==> src/rtl/ps2_host_tx_pkg.sv <==
// Shared PS/2 host definitions: command codes, transmitter FSM encoding
// and the odd-parity rule used on the wire.
package ps2_host_tx_pkg;

    localparam logic [7:0] CMD_SET_LEDS = 8'hED;
    localparam logic [7:0] CMD_ENABLE   = 8'hF4;
    localparam logic [7:0] CMD_RESET    = 8'hFF;
    localparam logic [7:0] RSP_ACK      = 8'hFA;

    // Falls counted in a frame: 8 data, parity, stop, ack.
    localparam logic [3:0] BIT_CNT_MAX  = 4'd11;

    // DONE and ERR are the one-cycle pulse states before returning to IDLE.
    typedef enum logic [2:0] {
        ST_IDLE,
        ST_INHIBIT,
        ST_REQ,
        ST_SHIFT,
        ST_RELEASE,
        ST_DONE,
        ST_ERR
    } tx_state_e;

    function automatic logic odd_parity(input logic [7:0] i_data);
        return ~^i_data;
    endfunction

endpackage

==> src/rtl/ps2_sync_edge.sv <==
// Two-flop synchronizer for an asynchronous PS/2 pin plus a falling-edge
// strobe; shared by the host-transmit and keyboard-receive paths.
module ps2_sync_edge (
    input  logic clk,
    input  logic rst_n,
    input  logic i_pin,
    output logic o_level,
    output logic o_fall
);

    logic r_meta;
    logic r_sync;
    logic r_prev;

    // Idle PS/2 lines float high, so reset to 1 to avoid a false fall.
    always_ff @(posedge clk) begin
        if (!rst_n) begin
            r_meta <= 1'b1;
            r_sync <= 1'b1;
            r_prev <= 1'b1;
        end else begin
            r_meta <= i_pin;
            r_sync <= r_meta;
            r_prev <= r_sync;
        end
    end

    assign o_level = r_sync;
    assign o_fall  = r_prev & ~r_sync;

endmodule

==> src/rtl/ps2_host_tx.sv <==
// PS/2 host-to-device transmitter: inhibit, request-to-send, shift out
// start/data/parity/stop on device clock falls, then check the device ack.
module ps2_host_tx
    import ps2_host_tx_pkg::*;
#(
    parameter int INHIBIT_CYCLES = 5000,
    parameter int TIMEOUT_CYCLES = 1000000
) (
    input  logic       clk,
    input  logic       rst_n,
    input  logic [7:0] tx_data,
    input  logic       tx_valid,
    output logic       tx_ready,
    input  logic       SCL,
    input  logic       SDA,
    output logic       scl_low,
    output logic       sda_low,
    output logic       busy,
    output logic       done,
    output logic       error
);

    localparam int INH_W = $clog2(INHIBIT_CYCLES);
    localparam int TMO_W = $clog2(TIMEOUT_CYCLES);
    localparam logic [INH_W-1:0] INH_LAST = INH_W'(INHIBIT_CYCLES - 1);
    localparam logic [INH_W-1:0] INH_SDA  = INH_W'(INHIBIT_CYCLES - 2);
    localparam logic [TMO_W-1:0] TMO_LAST = TMO_W'(TIMEOUT_CYCLES - 1);

    tx_state_e        r_state;
    logic [7:0]       r_data;
    logic             r_parity;
    logic [INH_W-1:0] r_inh_cnt;
    logic [TMO_W-1:0] r_tmo_cnt;
    logic [3:0]       r_bit_cnt;
    logic             r_sda_low;

    tx_state_e        w_state_nxt;
    logic [7:0]       w_data_nxt;
    logic             w_parity_nxt;
    logic [INH_W-1:0] w_inh_nxt;
    logic [TMO_W-1:0] w_tmo_nxt;
    logic [3:0]       w_bit_nxt;
    logic             w_sda_nxt;

    logic             w_scl_level;
    logic             w_scl_fall;
    logic             w_sda_level;
    logic             w_sda_fall_unused;

    ps2_sync_edge u_scl_sync (
        .clk     (clk),
        .rst_n   (rst_n),
        .i_pin   (SCL),
        .o_level (w_scl_level),
        .o_fall  (w_scl_fall)
    );

    ps2_sync_edge u_sda_sync (
        .clk     (clk),
        .rst_n   (rst_n),
        .i_pin   (SDA),
        .o_level (w_sda_level),
        .o_fall  (w_sda_fall_unused)
    );

    // NOTE: every register is reset, including the data latch, so a mid-frame
    // reset can never leave a stale byte or counter behind.
    always_ff @(posedge clk) begin
        if (!rst_n) begin
            r_state   <= ST_IDLE;
            r_data    <= '0;
            r_parity  <= 1'b0;
            r_inh_cnt <= '0;
            r_tmo_cnt <= '0;
            r_bit_cnt <= '0;
            r_sda_low <= 1'b0;
        end else begin
            r_state   <= w_state_nxt;
            r_data    <= w_data_nxt;
            r_parity  <= w_parity_nxt;
            r_inh_cnt <= w_inh_nxt;
            r_tmo_cnt <= w_tmo_nxt;
            r_bit_cnt <= w_bit_nxt;
            r_sda_low <= w_sda_nxt;
        end
    end

    // NOTE: hold-current defaults come first so no path through the case
    // leaves a signal unassigned and infers a latch.
    always_comb begin
        w_state_nxt  = r_state;
        w_data_nxt   = r_data;
        w_parity_nxt = r_parity;
        w_inh_nxt    = r_inh_cnt;
        w_tmo_nxt    = r_tmo_cnt;
        w_bit_nxt    = r_bit_cnt;
        w_sda_nxt    = r_sda_low;

        case (r_state)
            ST_IDLE: begin
                w_sda_nxt = 1'b0;
                if (tx_valid && tx_ready) begin
                    w_state_nxt  = ST_INHIBIT;
                    w_data_nxt   = tx_data;
                    w_parity_nxt = odd_parity(tx_data);
                    w_inh_nxt    = '0;
                    w_tmo_nxt    = '0;
                    w_bit_nxt    = '0;
                end
            end
            ST_INHIBIT: begin
                w_inh_nxt = r_inh_cnt + 1'b1;
                if (r_inh_cnt == INH_SDA) w_sda_nxt = 1'b1;
                if (r_inh_cnt == INH_LAST) begin
                    w_state_nxt = ST_REQ;
                    w_tmo_nxt   = '0;
                    w_sda_nxt   = 1'b1;
                end
            end
            ST_REQ: begin
                w_tmo_nxt = r_tmo_cnt + 1'b1;
                if (w_scl_fall) begin
                    w_state_nxt = ST_SHIFT;
                    w_bit_nxt   = 4'd1;
                    w_sda_nxt   = ~r_data[0];
                end
            end
            ST_SHIFT: begin
                w_tmo_nxt = r_tmo_cnt + 1'b1;
                if (w_scl_fall) begin
                    w_bit_nxt = (r_bit_cnt == BIT_CNT_MAX) ? r_bit_cnt : r_bit_cnt + 4'd1;
                    // r_bit_cnt is the number of falls already seen before this one.
                    if (r_bit_cnt <= 4'd7) begin
                        w_sda_nxt = ~r_data[r_bit_cnt[2:0]];
                    end else if (r_bit_cnt == 4'd8) begin
                        w_sda_nxt = ~r_parity;
                    end else begin
                        w_sda_nxt = 1'b0;
                        if (r_bit_cnt >= 4'd10) begin
                            w_state_nxt = w_sda_level ? ST_ERR : ST_RELEASE;
                        end
                    end
                end
            end
            ST_RELEASE: begin
                w_tmo_nxt = r_tmo_cnt + 1'b1;
                w_sda_nxt = 1'b0;
                if (w_scl_level && w_sda_level) w_state_nxt = ST_DONE;
            end
            ST_DONE: begin
                w_sda_nxt   = 1'b0;
                w_state_nxt = ST_IDLE;
            end
            ST_ERR: begin
                w_sda_nxt   = 1'b0;
                w_state_nxt = ST_IDLE;
            end
            default: begin
                w_sda_nxt   = 1'b0;
                w_state_nxt = ST_IDLE;
            end
        endcase

        // A silent or stuck device must not hang the host.
        if ((r_state == ST_REQ || r_state == ST_SHIFT || r_state == ST_RELEASE) &&
            (r_tmo_cnt == TMO_LAST)) begin
            w_state_nxt = ST_ERR;
            w_sda_nxt   = 1'b0;
        end
    end

    assign tx_ready = (r_state == ST_IDLE);
    assign busy     = (r_state != ST_IDLE);
    assign scl_low  = (r_state == ST_INHIBIT);
    assign sda_low  = r_sda_low;
    assign done     = (r_state == ST_DONE);
    assign error    = (r_state == ST_ERR);

endmodule

==> config.mk <==
export PLATFORM = asap7
export DESIGN_NAME = ps2_host_tx
export DESIGN_NICKNAME = d
export VERILOG_FILES = /design/src/rtl/ps2_host_tx_pkg.sv /design/src/rtl/ps2_sync_edge.sv /design/src/rtl/ps2_host_tx.sv
export SDC_FILE = /design/constraint.sdc
export NUM_CORES = 1
export LEC_CHECK = 0
export ABC_AREA = 1
export BUFFER_PORTS_ARGS = -buffer_cell BUFx2_ASAP7_75t_R
export CAP_MARGIN = 25
export CORE_ASPECT_RATIO = 1.25
export CORE_MARGIN = 1.2
export CORE_UTILIZATION = 62
export CORNER = BC
export CTS_CLUSTER_DIAMETER = 20
export CTS_CLUSTER_SIZE = 16
export DETAILED_ROUTE_END_ITERATION = 6
export GPL_TIMING_DRIVEN = 1
export PLACE_DENSITY = 0.78
export SETUP_SLACK_MARGIN = 2.0
export SLEW_MARGIN = 5
export SYNTH_ARGS = -nofsm -noshare
export SYNTH_HDL_FRONTEND = slang
export SYNTH_SLANG_ARGS = --single-unit
==> constraint.sdc <==
# times in ps, capacitances in fF
create_clock -name clk -period 270 [get_ports clk]
set_input_delay 54 -clock clk [delete_from_list [all_inputs] [get_ports clk]]
set_output_delay 54 -clock clk [all_outputs]
set_load 2 [all_outputs]
==> results of run 1 <==
## routing by layer
metal	up-vias	track usage [%]	wire length [um]
M7	-	0	0
M6	0	0	0
M5	0	1.676	12
M4	14	1.612	51
M3	114	19.50	487
M2	1833	17.29	316
M1	1434	-	-
## cell type report
cell class                      instances  area, um^2  share of cell area (%)
Clock buffer                            7      0.7144                   1.298
Clock inverter                          1     0.07290                  0.1325
Timing Repair Buffer                   23       1.808                   3.285
Inverter                               68       3.106                   5.642
Sequential cell                        55       16.04                   29.14
Multi-Input combinational cell        296       31.14                   56.58
Tap cell                               74       2.158                   3.921
## cell usage in the layout, fill, tap and decap left out, types with 9 or more instances in the layout
| cell | synthesis | routed |
|---|---|---|
| AND2x2_ASAP7_75t_R | 17 | 17 |
| NAND3x1_ASAP7_75t_R | 11 | 11 |
| OA211x2_ASAP7_75t_R | 10 | 10 |
| NOR2x1_ASAP7_75t_R | 52 | 52 |
| DFFHQNx1_ASAP7_75t_R | 55 | 55 |
| INVx1_ASAP7_75t_R | 63 | 63 |
| BUFx2_ASAP7_75t_R | 7 | 23 |
| AO21x1_ASAP7_75t_R | 24 | 24 |
| OA21x2_ASAP7_75t_R | 25 | 25 |
| XOR2x2_ASAP7_75t_R | 9 | 9 |
| AOI21x1_ASAP7_75t_R | 28 | 28 |
| OAI21x1_ASAP7_75t_R | 18 | 18 |
| NAND2x1_ASAP7_75t_R | 44 | 44 |
| NOR3x1_ASAP7_75t_R | 12 | 12 |
| AND3x1_ASAP7_75t_R | 19 | 19 |
## through the flow
| stage | setup slack [ps] | util (%) | power, mW |
|---|---|---|---|
| global route | 16.97 | 68.02 | 1.403 |
| finish | 24.72 | 68.02 | 1.355 |
| floorplan | 64.81 | - | 1.124 |
| CTS | 23.96 | 68.02 | 1.358 |
| global placement | 41.38 | 67.05 | 1.195 |
| detailed placement | 35.27 | 67.05 | 1.204 |
## sequential cells by signal, summed over array words and instances, names as in the netlist
name	flops
r_tmo_cnt	20
r_inh_cnt	13
r_data	8
r_bit_cnt	4
r_state	3
r_parity	1
sda_low	1
u_scl_sync.o_level	1
u_scl_sync.r_meta	1
u_scl_sync.r_prev	1
u_sda_sync.o_level	1
u_sda_sync.r_meta	1
## logic make-up after synthesis
group,after synthesis,synth area share [%]
xor gates and xnor gates,10,3.117
buffers and inverters,81,8.303
DFF,55,31.17
and+or+nand+nor,176,34.29
AOI/OAI and AO/OA,110,23.12
## path summary, 6_finish.rpt
path         slack [ps]                            to
max                  25                       scl_low
min                  21  u_scl_sync.r_meta$_SDFF_PN1_
max reg2reg          30     r_tmo_cnt[3]$_SDFFE_PN0P_
min reg2reg          32  u_scl_sync.r_prev$_SDFF_PN1_
## report_power, final
part	switching, mW	internal (mW)	total (mW)	leakage, nW
Combinational	0.472	0.287	0.759	22.9
Clock	0.101	0.0620	0.163	0.582
Sequential	0.0524	0.381	0.434	8.86
==> results by stage, run 1 <==
Critical path:
- The critical path starts at r_state[1]$_SDFFE_PN0P_.
- The worst setup path is launched from a flop.
- On the worst path, the slowest cell contributes a delay of 59 ps.
- The startpoint identified for the worst register-to-register timing path is r_state[0]$_SDFFE_PP0P_.
- STA classifies the critical path endpoint as an output pin.
- The critical path crosses 4 cells after its start point.
- The family of cells with the greatest summed delay on the critical path is flip-flops.
- The critical path start-end classification is reg2out.
- Counting cells, the worst reg-to-reg path comes to 6.
- The critical path contains buffers and inverters numbering 2 combined.
- The largest fanout of any net on the critical path is 8.
- The critical path goes through NAND2x2, NOR2x2, BUFx3, BUFx2.
- STA puts the critical path data arrival time at 191 ps.
- The slowest stage cell on the critical path is DFFHQNx1_ASAP7_75t_R.
- Data on the critical path is required at its endpoint by 216 ps.

Final layout:
- The fraction of final layout cells sized beyond drive strength 1 is 24.00%.
- Relative to the synthesized area, the layout overhead comes to 6.970%.
- The net total in the final layout is 462.
- The number of antenna diodes in the final layout is 0.
- The finished layout holds roughly 520 standard cells, fillers aside.
- Counting the fill cells in the layout gives approximately 470.
- The cell area after layout is 55.04 um^2.

Floorplan:
- In this run the count of I/O pins placed on the die edge is 19.
- The effective utilization at floorplan is 63.59%.
- Measured along the x axis, the die boundary spans 10.55 um.
- The die is between 10 and 15 um tall.
- The row count is 37.
- The die covers 132.7 um^2.
- After floorplanning, the core was sized to cover 80.92 um^2.

Synthesis:
- For this run, the number of Yosys warnings is 1.
- The number of storage elements in the synthesis netlist is 55.
- When the netlist entered floorplanning its net count stood at between 400 and 500.
- Sequential elements use 31.17% of the synthesized area.
- For this run, asynchronously set or reset flops after synthesis account for 0%.
- In the post-synthesis netlist, the biggest area contributors are DFFHQNx1_ASAP7_75t_R, NOR2x1_ASAP7_75t_R, NAND2x1_ASAP7_75t_R.
- In the synthesized netlist the dominant register cell turns out to be DFFHQNx1_ASAP7_75t_R.
- The most frequent cell after synthesis is INVx1_ASAP7_75t_R.
- The largest total area in the synthesized netlist belongs to DFFHQNx1_ASAP7_75t_R.
- Averaged over all synthesized cells, the footprint is 0.1191 um^2.
- Summed over its instances, the top area cell type makes up 31.17% of the synthesized netlist area.
- The number of instances in the synthesized netlist is 432.
- The synthesized netlist contains 33 unique library cells.
- Counting instances in the post-synthesis netlist gives the leading cell types as INVx1_ASAP7_75t_R, DFFHQNx1_ASAP7_75t_R, NOR2x1_ASAP7_75t_R.
- The cell area that synthesis handed to floorplanning was 51.45 um^2.

Clock tree:
- The clock tree root buffer cell is BUFx2_ASAP7_75t_R.
- Clock latency on the worst-skew pair, taken at its later pin, is between 40 and 50 ps.
- The buffer levels on the longest clock path is 2.
- The number of setup buffers added after CTS is 0.
- Clock-pin slew was measured on the worst setup and hold paths at 38 ps.
- The number of clock buffers inserted by TritonCTS is 5.
- The number of buffers added to fix hold violations after cts is 0.
- The TritonCTS clock tree is done.
- The number of H-tree levels is 2.
- The post-cts repair resize count is 0.
- The clock drives between 50 and 60 sinks.

STA:
- The sum of negative setup slack is 0 ps.
- The transition time of the tightest slew-check pin is 112.7 ps.
- The tightest hold path in the finished design has a slack of 21.30 ps.
- Setup violations remaining at the end of the flow were counted as 0.
- The number of pins with negative max-slew slack in the final report is 0.
- The worst path needs 245.3 ps of the cycle, external delays included.
- Setup repair after global routing left no endpoint under its margin.
- The peak clock frequency supported by timing is just over 4 GHz.
- The hold violation total from the final report is 0.
- The maximum clock skew at final layout is 6.249 ps.
- The post-route clock period utilization is 90.85%.
- The headroom to the max-slew limit is 64.79%.

Power and ir drop:
- The power density over cell area is 24620 nW/um^2.
- The cell leakage power is between 30 and 40 nW.
- The worst-case IR drop observed on VDD is 5.869 mV.

Placed design:
- The quantity of I/O buffers inserted on ports is 18.
- The cell area reported after detailed placement is around 54 um^2.
- The total half-perimeter wirelength after legalization and detailed placement is 687.7 um.
- Including well taps, the total number of placed cells is 516.
- Routability-driven placement finished with a final weighted congestion of roughly 0.57.

Global routing:
- Global routing used 8.398% of the available tracks.
- The total overflow left after global routing is 0.
- The wire length of the first global-routing pass is about 1500 um.
- The pin count of the biggest net entering global routing is 28.
- The number of global-route vias before repair is 3319.

Routing:
- The number of design-rule violations left by the first detailed-router iteration is 63.
- Across all layers, the routed design uses between 3000 and 4000 vias.
- The remaining antenna violation count is 0.
- The routed wire length per instance is 1.655 um.
- The via density per instance is 6.479.
- The residual DRC count is 0.
- The aggregate routed wire length is 867 um.
- The first TritonRoute pass finished after 3 iterations.

Min path:
- In this run the worst hold path is classified as in2reg.
- The startpoint identified for the worst hold timing path is SCL.
- The worst hold path passes through 2 cells.

Status:
- The flow ran to the end, and the final reports show no timing, DRC or antenna violations.

Run:
- Across the run, the number of max-cap violations was 0.
(Power assumes the default switching activity.)
==> run 2: changes to the inputs <==
--- a/config.mk
+++ b/config.mk
@@ -5,18 +5,17 @@
 export SDC_FILE = /design/constraint.sdc
 export NUM_CORES = 1
 export LEC_CHECK = 0
-export ABC_AREA = 1
-export BUFFER_PORTS_ARGS = -buffer_cell BUFx2_ASAP7_75t_R
 export CAP_MARGIN = 25
 export CORE_ASPECT_RATIO = 1.25
 export CORE_MARGIN = 1.2
-export CORE_UTILIZATION = 62
+export CORE_UTILIZATION = 63
 export CORNER = BC
 export CTS_CLUSTER_DIAMETER = 20
-export CTS_CLUSTER_SIZE = 16
+export CTS_CLUSTER_SIZE = 24
 export DETAILED_ROUTE_END_ITERATION = 6
+export DONT_BUFFER_PORTS = 1
 export GPL_TIMING_DRIVEN = 1
-export PLACE_DENSITY = 0.78
+export PLACE_DENSITY = 0.77
 export SETUP_SLACK_MARGIN = 2.0
 export SLEW_MARGIN = 5
 export SYNTH_ARGS = -nofsm -noshare
==> results by stage, run 2 <==
Power and ir drop:
- The internal portion of total power is 0.7353 mW (was 0.7298 mW).
- The power dissipated by switching net loads is 0.4069 mW (was 0.6252 mW).
- The peak ir drop on the vdd network is 7.398 mV (was 5.869 mV).
- The total power came to 1.142 mW (was 1.355 mW).
- The power density over cell area is 24870 nW/um^2 (was 24620 nW/um^2).
- The combinational power share is 42.0% (was 56.0%).
- The proportion of total power due to net switching is 35.62% (was 46.14%).
- The sequential share of power is 35.7% (was 32.0%).
- The part of the total power dissipated in the clock network is 22.2% (was 12.0%).
- The cell leakage power is 29.16 nW (was 32.36 nW).

Final layout:
- The number of flip-flops under the largest register name is 20 (unchanged).
- Regs by FF count: r_tmo_cnt: 20 flops, r_inh_cnt: 13 flops, r_data: 8 flops (unchanged).
- Most frequent cells in the layout: DFFHQNx1_ASAP7_75t_R, INVx1_ASAP7_75t_R, AND3x1_ASAP7_75t_R (was INVx1_ASAP7_75t_R, DFFHQNx1_ASAP7_75t_R, NOR2x1_ASAP7_75t_R).
- The largest register by flop count is r_tmo_cnt (unchanged).
- The growth of design area from synthesis to finish is 7.691% (was 6.970%).
- The number of antenna repair diodes is 0 (unchanged).
- The cell area after layout came to 45.93 um^2 (was 55.04 um^2).
- The fraction of final layout cells sized beyond drive strength 1 came to 30.18% (was 24.00%).
- The most common cell after layout, fill and taps aside is DFFHQNx1_ASAP7_75t_R (was INVx1_ASAP7_75t_R).
- The net total in the final layout is 350 (was 462).
- The share of the core filled with cells is 70.71% (was 68.02%).

STA:
- The hold violation total from the final report is 0 (unchanged).
- The final critical path time including I/O delays and setup is 250.3 ps (was 245.3 ps).
- The setup slack after layout is 19.66 ps (was 24.72 ps).
- The number of pins with negative max-slew slack in the final report is 0 (unchanged).
- The post-route clock period utilization came to 92.72% (was 90.85%).
- The sum of negative setup slack was 0 ps (unchanged).
- The final setup violation count came to 0 (unchanged).
- The peak clock frequency supported by timing was 3.995 GHz (was 4.077 GHz).
- The maximum clock skew at final layout is 5.632 ps (was 6.249 ps).
- Unrepaired setup endpoints after global routing: false (unchanged).
- The transition time of the tightest slew-check pin is 89.93 ps (was 112.7 ps).
- The headroom to the max-slew limit is 71.90% (was 64.79%).

Critical path:
- The worst endpoint data arrival time is 196 ps (was 191 ps).
- The family of cells with the greatest summed delay on the critical path is flip-flops (unchanged).
- In this design, the critical path's most frequently occurring cell is INVx1_ASAP7_75t_R.
- The required time of the critical path came to 216 ps (about the same).
- The largest fanout of any net on the critical path is 9 (was 8).
- The launch point of the worst path is r_state[2]$_SDFFE_PN0P_ (was r_state[1]$_SDFFE_PN0P_).
- The worst reg2reg path startpoint is r_inh_cnt[3]$_SDFFE_PN0P_ (was r_state[0]$_SDFFE_PP0P_).
- The critical path capture point type is an output pin (unchanged).
- Worst-path cell chain: INVx1, OR3x1, INVx1 (was NAND2x2, NOR2x2, BUFx3, BUFx2).
- The reg-to-reg setup timing slack is 22 ps (was 30 ps).
- The slowest stage cell on the critical path is DFFHQNx1_ASAP7_75t_R (unchanged).
- The worst reg2reg path depth is 6 (unchanged).
- The number of cells on the critical path came to 3 (was 4).
- The kind of launch point of the worst setup path is a flop (unchanged).
- The worst path buffer plus inverter count came to 2 (unchanged).
- The critical path start-end classification is reg2out (unchanged).
- The largest incremental delay on the critical path is 56 ps (was 59 ps).

Synthesis:
- The average footprint of a synthesized cell is 0.1277 um^2 (was 0.1191 um^2).
- The net count of the mapped netlist is 347 (was 445).
- The biggest area consumer among synthesized cells is DFFHQNx1_ASAP7_75t_R (unchanged).
- The most frequent cell after synthesis is DFFHQNx1_ASAP7_75t_R (was INVx1_ASAP7_75t_R).
- The share of synthesized area occupied by flip-flops and latches came to 37.61% (was 31.17%).
- The area fraction of the dominant cell type after synthesis is 37.61% (was 31.17%).
- The count of distinct cell types in the synthesized netlist is 28 (was 33).
- The most frequently used flop master after synthesis is DFFHQNx1_ASAP7_75t_R (unchanged).
- Synth area leaders: DFFHQNx1_ASAP7_75t_R, OA211x2_ASAP7_75t_R, OA21x2_ASAP7_75t_R (was DFFHQNx1_ASAP7_75t_R, NOR2x1_ASAP7_75t_R, NAND2x1_ASAP7_75t_R).
- The area of the mapped netlist came to 42.65 um^2 (was 51.45 um^2).
- The warning count from the yosys run was 1 (unchanged).
- The number of storage elements in the synthesis netlist is 55 (unchanged).
- The number of instances in the synthesized netlist is 334 (was 432).
- Most frequent cells after synthesis: DFFHQNx1_ASAP7_75t_R, INVx1_ASAP7_75t_R, AND3x1_ASAP7_75t_R (was INVx1_ASAP7_75t_R, DFFHQNx1_ASAP7_75t_R, NOR2x1_ASAP7_75t_R).
- The proportion of register bits with asynchronous set or reset after synthesis is 0% (unchanged).

Clock tree:
- The number of setup buffers added after CTS is 0 (unchanged).
- The buffer levels on the longest clock path came to 2 (unchanged).
- The clock sink total is 55 (unchanged).
- The clock tree root buffer cell is BUFx2_ASAP7_75t_R (unchanged).
- The TritonCTS clock tree was done (unchanged).
- The clock transition at the registers of the reported paths came to 38 ps (about the same).
- The number of H-tree levels is 2 (unchanged).
- The clock latency on the worst-skew pair was 46 ps (about the same).
- The number of buffers added to fix hold violations after cts is 0 (unchanged).
- The post-cts repair resize count came to 0 (unchanged).
- The number of clock buffers inserted by TritonCTS is 5 (unchanged).

Floorplan:
- The effective utilization at floorplan is 65.66% (was 63.59%).
- The row count was 33 (was 37).
- The number of top-level pins is 19 (unchanged).
- The core area came to 64.95 um^2 (was 80.92 um^2).
- The die span in x came to 9.758 um (was 10.55 um).
- The total die area is 113.2 um^2 (was 132.7 um^2).
- The die boundary height is 11.60 um (was 12.59 um).

Min path:
- The number of instances on the worst hold path was 1 (was 2).
- The worst min-delay path category is in2reg (unchanged).
- The startpoint of the worst hold path is rst_n (was SCL).

Global routing:
- The overall fraction of global-route tracks in use came to 7.653% (was 8.398%).
- The number of global-route vias before repair is 2666 (was 3319).
- The wire length of the first global-routing pass came to 1174 um (was 1486 um).
- The total congestion overflow is 0 (unchanged).
- The pin count of the biggest net entering global routing is 37 (was 28).

Run:
- The number of max-capacitance violations reported is 0 (unchanged).

Routing:
- The highest layer used for signal routing is M5 (unchanged).
- The remaining antenna violation count is 0 (unchanged).
- The detailed-router iteration count before antenna repair came to 6 (was 3).
- The routed wire length per instance was 1.757 um (was 1.655 um).
- The total length of routed M4 wires came to 46 um (was 51 um).
- The sum of M3 wire segment lengths after detailed routing was 383 um (was 487 um).
- The vias after detailed routing is 2958 (was 3395).
- The M2 layer wirelength in the final routing was 254 um (was 316 um).
- The via density per instance is 7.322 (was 6.479).
- The residual DRC count is 0 (unchanged).
- The aggregate routed wire length is 710 um (was 867 um).
- The number of design-rule violations left by the first detailed-router iteration came to 70 (was 63).

Placed design:
- The total half-perimeter wirelength after legalization and detailed placement is 519.5 um (was 687.7 um).
- The worst setup slack before clock tree synthesis came to 20.93 ps (was 35.27 ps).
- The quantity of I/O buffers inserted on ports was 0 (was 18).
- The final weighted congestion in routability-driven placement is 0.5580 (was 0.5681).
- The cell area reported after detailed placement is 44.45 um^2 (was 54.25 um^2).

Status:
- Result of the run: finished clean (unchanged).
==> run 2: changes by cell type after synthesis, moves of 12 or more <==
cell,change
NAND2x1_ASAP7_75t_R,-25
AOI21x1_ASAP7_75t_R,-23
INVx1_ASAP7_75t_R,-30
OR3x1_ASAP7_75t_R,+12
NOR2x1_ASAP7_75t_R,-44
OA211x2_ASAP7_75t_R,+12
==> run 2: cells by family after synthesis <==
family | share of synthesized area (%)
AO/OA/AOI/OAI | 23.79
XOR/XNOR | 4.889
buffers and inverters | 6.120
flip-flops | 37.61
AND/OR/NAND/NOR | 27.59
==> run 2: worst reg2reg max path, stage by stage (launching register included) <==
cell and delay [ps]:
DFFHQNx1_ASAP7_75t_R 52, OR4x1_ASAP7_75t_R 36, OR5x1_ASAP7_75t_R 42, OR4x1_ASAP7_75t_R 31, OR4x1_ASAP7_75t_R 35, XOR2x2_ASAP7_75t_R 28, AND3x1_ASAP7_75t_R 18
==> run 2: worst paths after layout <==
check	endpoint
setup / recovery	scl_low
hold reg to reg	u_sda_sync.o_level$_SDFF_PN1_
hold / removal	u_scl_sync.r_prev$_SDFF_PN1_
setup reg to reg	r_inh_cnt[11]$_SDFFE_PN0P_
==> run 2: through the flow <==
| step | hold WS (ps) | instances |
|---|---|---|
| 2_1_floorplan | 30.38 | 334 |
| 3_3_place_gp | 30.61 | 396 |
| 3_5_place_dp | 30.99 | 396 |
| 4_1_cts | 4.385 | 404 |
| 5_1_grt | 3.263 | 404 |
| 6_report | 6.070 | 404 |
==> run 2: per-layer routing <==
| metal | up-vias | GRT usage, % |
|---|---|---|
| M1 | 1198 | - |
| M2 | 1608 | 15.32 |
| M3 | 128 | 17.24 |
| M4 | 24 | 2.171 |
| M5 | 0 | 2.055 |
| M6 | 0 | 0 |
| M7 | - | 0 |
==> run 2: area by class of cell <==
| cell class | count | area [um^2] |
|---|---|---|
| well taps | 66 | 1.925 |
| multi-input cells | 230 | 24.00 |
| fillers | 352 | 19.03 |
| clock buffers | 8 | 1.473 |
| flip-flops and latches | 55 | 16.04 |
| repair buffers | 12 | 1.050 |
| inverters | 33 | 1.443 |
==> run 2: power groups by stage <==
stage | Sequential (mW) | Clock (mW) | Combinational, mW
after global placement | 0.420 | 0 | 0.476
after detailed placement | 0.420 | 0 | 0.478
final | 0.408 | 0.254 | 0.480
after global routing | 0.411 | 0.264 | 0.502
after CTS | 0.408 | 0.256 | 0.479
after floorplan | 0.408 | 0 | 0.441
